==> config.mk <==
export PLATFORM = ihp-sg13g2
export DESIGN_NAME = dap_cmd_decoder
export DESIGN_NICKNAME = d
export VERILOG_FILES = /design/src/rtl/dap_cmd_decoder.sv
export SDC_FILE = /design/constraint.sdc
export NUM_CORES = 1
export LEC_CHECK = 0
export ABC_CLOCK_PERIOD_IN_PS = 2600
export BUFFER_PORTS_ARGS = -buffer_cell sg13g2_buf_4
export CAP_MARGIN = 20
export CORE_AREA = 18 18 165 168
export DETAILED_ROUTE_END_ITERATION = 7
export DIE_AREA = 0 0 183 186
export SYNTH_ARGS = -nofsm -noshare
export SYNTH_HDL_FRONTEND = slang
export SYNTH_SLANG_ARGS = --single-unit
==> constraint.sdc <==
create_clock -name clk -period 2.6 [get_ports clk]
set_input_delay 0.13 -clock clk [delete_from_list [all_inputs] [get_ports clk]]
set_output_delay 0.13 -clock clk [all_outputs]
set_load 0.1 [all_outputs]
==> src/rtl/dap_cmd_decoder.sv <==
// ---------------------------------------------------------------------------
// dap_cmd_decoder
//
// Request-side command decoder for the CMSIS-DAP datapath. It sits directly
// behind the USB receiver's byte-wide AXI-Stream output. It collects one
// command ID byte plus that command's fixed number of argument bytes, then
// presents them to the DAP executor as one parallel command word through a
// valid/ready handshake. An unsupported ID raises a one-cycle error pulse.
// The rest of that USB packet is then drained until the receiver FIFO reports
// empty and no byte is being offered.
//
// Ports:
//   clk            system clock, all logic on the rising edge
//   resetn         synchronous active-low reset
//   s_axis_tvaild  request byte valid from the receiver
//   s_axis_tdata   request byte
//   s_axis_tready  byte accepted when tready && tvaild at a clock edge
//   src_empty      receiver FIFO empty flag, only looked at while draining
//   cmd_valid      decoded command available
//   cmd_ready      executor accepts the command
//   cmd_id         command ID byte
//   cmd_len        number of argument bytes (0..5)
//   cmd_arg        argument bytes, little-endian, unused bytes read 0
//   cmd_err        one-cycle pulse when an unsupported ID is accepted
//   err_id         last unsupported ID, held until the next error
// ---------------------------------------------------------------------------
module dap_cmd_decoder (
   input  logic        clk,
   input  logic        resetn,
   input  logic        s_axis_tvaild,
   input  logic [7:0]  s_axis_tdata,
   output logic        s_axis_tready,
   input  logic        src_empty,
   output logic        cmd_valid,
   input  logic        cmd_ready,
   output logic [7:0]  cmd_id,
   output logic [2:0]  cmd_len,
   output logic [39:0] cmd_arg,
   output logic        cmd_err,
   output logic [7:0]  err_id
);

   // Decoder states: waiting for an ID, collecting arguments, holding a
   // finished command for the executor, and discarding an unsupported packet.
   typedef enum logic [1:0] {
      ST_IDLE  = 2'd0,
      ST_ARGS  = 2'd1,
      ST_OUT   = 2'd2,
      ST_DRAIN = 2'd3
   } state_e;

   state_e      state_q, state_d;
   logic        tready_q, tready_d;
   logic        cmdValid_q, cmdValid_d;
   logic [7:0]  cmdId_q, cmdId_d;
   logic [2:0]  cmdLen_q, cmdLen_d;
   logic [39:0] cmdArg_q, cmdArg_d;
   logic        cmdErr_q, cmdErr_d;
   logic [7:0]  errId_q, errId_d;
   logic [2:0]  cnt_q, cnt_d;

   logic        accept;
   logic [3:0]  lookup;
   logic        idSupported;
   logic [2:0]  idLen;

   // Fixed command table. The top bit flags a supported ID and the low three
   // bits give its argument byte count. Unknown IDs report length 0.
   function automatic logic [3:0] lookupCmd(input logic [7:0] id);
      logic [3:0] res;
      case (id)
         8'h00:   res = 4'b1_001;
         8'h01:   res = 4'b1_010;
         8'h02:   res = 4'b1_001;
         8'h03:   res = 4'b1_000;
         8'h04:   res = 4'b1_101;
         8'h08:   res = 4'b1_101;
         8'h09:   res = 4'b1_010;
         8'h0A:   res = 4'b1_000;
         8'h11:   res = 4'b1_100;
         8'h13:   res = 4'b1_001;
         default: res = 4'b0_000;
      endcase
      return res;
   endfunction

   // A byte moves only when the registered ready and the source valid are
   // both high. tready is a pure function of the state register, so this is
   // safe to use for the next-state decision.
   assign accept      = tready_q & s_axis_tvaild;
   assign lookup      = lookupCmd(s_axis_tdata);
   assign idSupported = lookup[3];
   assign idLen       = lookup[2:0];

   // Next-state and next-output logic. Every register keeps its value unless
   // a branch below changes it. cmd_err defaults low so it can only pulse.
   // tready and cmd_valid are derived from the next state. That keeps both of
   // them registered and locked to the state they describe.
   always_comb begin
      state_d    = state_q;
      cmdId_d    = cmdId_q;
      cmdLen_d   = cmdLen_q;
      cmdArg_d   = cmdArg_q;
      cmdErr_d   = 1'b0;
      errId_d    = errId_q;
      cnt_d      = cnt_q;
      tready_d   = 1'b1;
      cmdValid_d = 1'b0;

      case (state_q)
         ST_IDLE: begin
            if (accept) begin
               cmdId_d  = s_axis_tdata;
               cmdLen_d = idLen;
               cmdArg_d = 40'd0;
               cnt_d    = 3'd0;
               if (!idSupported) begin
                  state_d  = ST_DRAIN;
                  cmdErr_d = 1'b1;
                  errId_d  = s_axis_tdata;
               end else if (idLen == 3'd0) begin
                  state_d = ST_OUT;
               end else begin
                  state_d = ST_ARGS;
               end
            end
         end

         ST_ARGS: begin
            if (accept) begin
               case (cnt_q)
                  3'd0:    cmdArg_d[7:0]   = s_axis_tdata;
                  3'd1:    cmdArg_d[15:8]  = s_axis_tdata;
                  3'd2:    cmdArg_d[23:16] = s_axis_tdata;
                  3'd3:    cmdArg_d[31:24] = s_axis_tdata;
                  default: cmdArg_d[39:32] = s_axis_tdata;
               endcase
               // The counter stops on the last argument index. It never
               // moves past len-1, which means it never exceeds 4.
               if (cnt_q == cmdLen_q - 3'd1) begin
                  state_d = ST_OUT;
               end else begin
                  cnt_d = cnt_q + 3'd1;
               end
            end
         end

         ST_OUT: begin
            if (cmd_ready) begin
               state_d = ST_IDLE;
            end
         end

         ST_DRAIN: begin
            // A byte that is still being offered is consumed even if the FIFO
            // already reports empty. Leave only once the stream is quiet.
            if (src_empty && !s_axis_tvaild) begin
               state_d = ST_IDLE;
            end
         end

         default: begin
            state_d = ST_IDLE;
         end
      endcase

      tready_d   = (state_d != ST_OUT);
      cmdValid_d = (state_d == ST_OUT);
   end

   // State and output registers with synchronous active-low reset. During
   // reset tready is held low. It rises on the first edge after resetn
   // returns high, and any partial or pending command is dropped.
   always_ff @(posedge clk) begin
      if (!resetn) begin
         state_q    <= ST_IDLE;
         tready_q   <= 1'b0;
         cmdValid_q <= 1'b0;
         cmdId_q    <= 8'd0;
         cmdLen_q   <= 3'd0;
         cmdArg_q   <= 40'd0;
         cmdErr_q   <= 1'b0;
         errId_q    <= 8'd0;
         cnt_q      <= 3'd0;
      end else begin
         state_q    <= state_d;
         tready_q   <= tready_d;
         cmdValid_q <= cmdValid_d;
         cmdId_q    <= cmdId_d;
         cmdLen_q   <= cmdLen_d;
         cmdArg_q   <= cmdArg_d;
         cmdErr_q   <= cmdErr_d;
         errId_q    <= errId_d;
         cnt_q      <= cnt_d;
      end
   end

   assign s_axis_tready = tready_q;
   assign cmd_valid     = cmdValid_q;
   assign cmd_id        = cmdId_q;
   assign cmd_len       = cmdLen_q;
   assign cmd_arg       = cmdArg_q;
   assign cmd_err       = cmdErr_q;
   assign err_id        = errId_q;

endmodule

==> metrics.yaml <==
die-width_um: 183
fin_skew_ps: 4.70
final_cell_mix: "buf_4, dfrbpq_1, tiehi"
max_cap_violations: 0
htreeDepth: 4
hold_viol: 0
dr.first_iter.drc_count: 145
core_um2: 21600
clk_latency_ps: 300
maxSlewViolCount: 0
postSynthAreaPerCell_um2: 17.2
start_kind: "primary input"
gp_congestion: 0.504
critPathKind: "in -> reg"
cp.required_ps: 2780
hold_path_depth: 3
drive_above_1_share_pct: 19.4
hold_path.class: "in -> reg"
finalCritPeriodShare_pct: 52.5
avgRoutedWirePerCell_um: 25.9
rrSetupSlack_ps: 1240
wirelength_mm: 13.5
antenna_found_initial: 0
grt_pass1_vias: 2938
std_cell_rows: 39
violations: "fanout limit"
post-route-min-period_ps: 1360
post_cts_resized: 0
worstHoldEndpoint: "cmd_id[2]"
setup_slack_ps: 1240
end_kind: "flip-flop"
die_y_um: 186
cp_data_arrival_time_ps: 1550
timing.rr.end: "cmd_valid"
grt_max_degree: 17
setup_tns_ps: 0
rsz0062_at_grt: "no"
fill_cells: 1349
grtUsageTotal_pct: 5.63
post-route-drc-count: 0
postCtsSetupBuffers: 0
syn_area_um2: 5900
root_buffer: "buf_8"
final_common_cell: "buf_4"
ys_seq_area_share_pct: 55.6
cts_tree: "done"
ys_ff_latch: 67
yosysUniqueCellTypes: 35
synth_warnings: 1
slowest_stage: "dlygate4sd3_1"
status: "finished with violations"
r2r.worst_path.cells: 5
clkTransAtPathRegs_ps: 30
dp_slack_ps: 1210
grt_pass1_wl_mm: 20.8
drtPass1Iterations: 4
worstMarginPinSlew_ps: 377
crit_fanout: 7
hold_start: "s_axis_tdata[2]"
drv_fanout: 1
cts_inserted_buffers: 17
syn_inst: 343
crit_chain: "dlygate4sd3_1 > buf_4 > nor2_1 > a221oi_1 > o21ai_1 > buf_1 > mux2_1 > and2_1"
cts_max_path_buffers: 2
syn_to_final_growth_pct: 40.4
ant_nets: 0
globalRouteOverflowTotal: 0
relSlewSlack_pct: 85.0
diodes: 0
cpPeakStageDelay_ps: 360
clock-sinks: 67
dieArea_um2: 34000
setup_violations: 0
leakagePower_uw: 0.889
start_util_pct: 27.4
nNetsFinal: 522
tap_cells: 0
powerDensity_nw_per_um2: 371
dpl.hpwl_mm: 10.6
routed-via-count: 2750
port_buffers: 74
r2r-start: "cnt_q[1]"
max_freq_ghz: 0.733
ioPinCount: 75
viasPerCell: 5.29
ir_drop_mv: 5.72
-- cell type report --
type                       instances  area [um^2]  area share (%)
multi-input combinational        251         2380            28.7
inverter                           5         29.0           0.350
clock buffer                      17          749            9.04
timing repair buffer             100         1290            15.6
tie                               67          486            5.87
clock inverter                    13         70.8           0.854
sequential                        67         3280            39.6
-- state kept, by name (all words and copies together) (netlist names) --
signal / cells
cmd_arg: 40
cmd_id: 8
err_id: 8
cmd_len: 3
cnt_q: 3
state_q: 2
cmd_err: 1
cmd_valid: 1
s_axis_tready: 1
-- where the power goes --
| part | switching (uW) | internal [uW] | total, uW |
|---|---|---|---|
| Sequential | 14.1 | 1440 | 1450 |
| Combinational | 205 | 92.2 | 297 |
| Clock | 389 | 935 | 1320 |
| Total | 608 | 2460 | 3070 |
-- worst max-delay path, delay by kind of cell --
kind | cells | cell delay [ps]
multiplexers | 1 | 200
AND/OR/NAND/NOR | 2 | 180
buffers and inverters | 3 | 680
AO/OA/AOI/OAI | 2 | 360
-- worst max path at each step --
stage	to	start
floorplan	cmd_valid	cmd_len[1]
global placement	err_id[4]	s_axis_tdata[2]
detailed placement	err_id[3]	s_axis_tdata[2]
CTS	cmd_valid	cnt_q[1]
global route	cmd_valid	s_axis_tready
finish	err_id[4]	s_axis_tdata[0]
-- timing repair --
action | CTS | global route
hold buffers | 1 | 2
setup endpoints to repair | 0 | 0
endpoints found under the hold margin | 1 | 2
-- cells by family after synthesis --
| kind of cell | after synthesis | share of synthesized area, % |
|---|---|---|
| buffers and inverters | 24 | 3.93 |
| AO/OA/AOI/OAI | 80 | 13.0 |
| XOR/XNOR | 4 | 0.983 |
| multiplexers | 13 | 4.00 |
| other | 1 | 0.123 |
| flip-flops | 67 | 55.6 |
| AND/OR/NAND/NOR | 154 | 22.3 |
-- layer usage --
| layer | share of wire, % | track usage [%] | wire, um |
|---|---|---|---|
| Metal2 | 53 | 14.3 | 7100 |
| Metal3 | 44 | 8.81 | 5990 |
| Metal4 | 2.9 | 0.121 | 388 |
| Metal5 | 0 | 0 | 0 |
-- through the flow --
stage | area, um^2 | hold WS (ps) | instances | util [%] | power, uW
2_1_floorplan | 6380 | 236 | 409 | - | 1670
3_3_place_gp | 7420 | 291 | 487 | 34.4 | 1760
3_5_place_dp | 7420 | 296 | 487 | 34.4 | 1760
4_1_cts | 8260 | 8.82 | 518 | 38.3 | 3090
5_1_grt | 8290 | 5.69 | 520 | 38.4 | 3170
6_report | 8290 | 21.6 | 520 | 38.4 | 3070
-- synthesized netlist by cell type --
cell type | count | area (um^2)
a21o_1 | 1 | 12.7
a21oi_1 | 50 | 454
a21oi_2 | 1 | 14.5
a221oi_1 | 4 | 58.1
a22oi_1 | 7 | 75.9
and2_1 | 21 | 191
and3_1 | 2 | 25.4
buf_1 | 11 | 79.8
buf_2 | 2 | 18.1
buf_4 | 4 | 58.1
buf_8 | 2 | 47.2
dfrbpq_1 | 67 | 3280
inv_1 | 4 | 21.8
inv_2 | 1 | 7.26
mux2_1 | 13 | 236
nand2_1 | 58 | 421
nand2b_1 | 30 | 272
nand3_1 | 4 | 36.3
nand3b_1 | 3 | 38.1
nor2_1 | 15 | 109
nor2_2 | 4 | 43.5
nor2b_1 | 3 | 27.2
nor2b_2 | 1 | 12.7
nor3_1 | 4 | 36.3
nor3_2 | 1 | 16.3
nor4_1 | 1 | 10.9
o21ai_1 | 17 | 154
or2_1 | 3 | 27.2
or2_2 | 1 | 10.9
or3_1 | 1 | 12.7
or3_2 | 1 | 14.5
or4_1 | 1 | 14.5
tiehi | 1 | 7.26
xnor2_1 | 2 | 29.0
xor2_1 | 2 | 29.0
(Power assumes the default switching activity.)
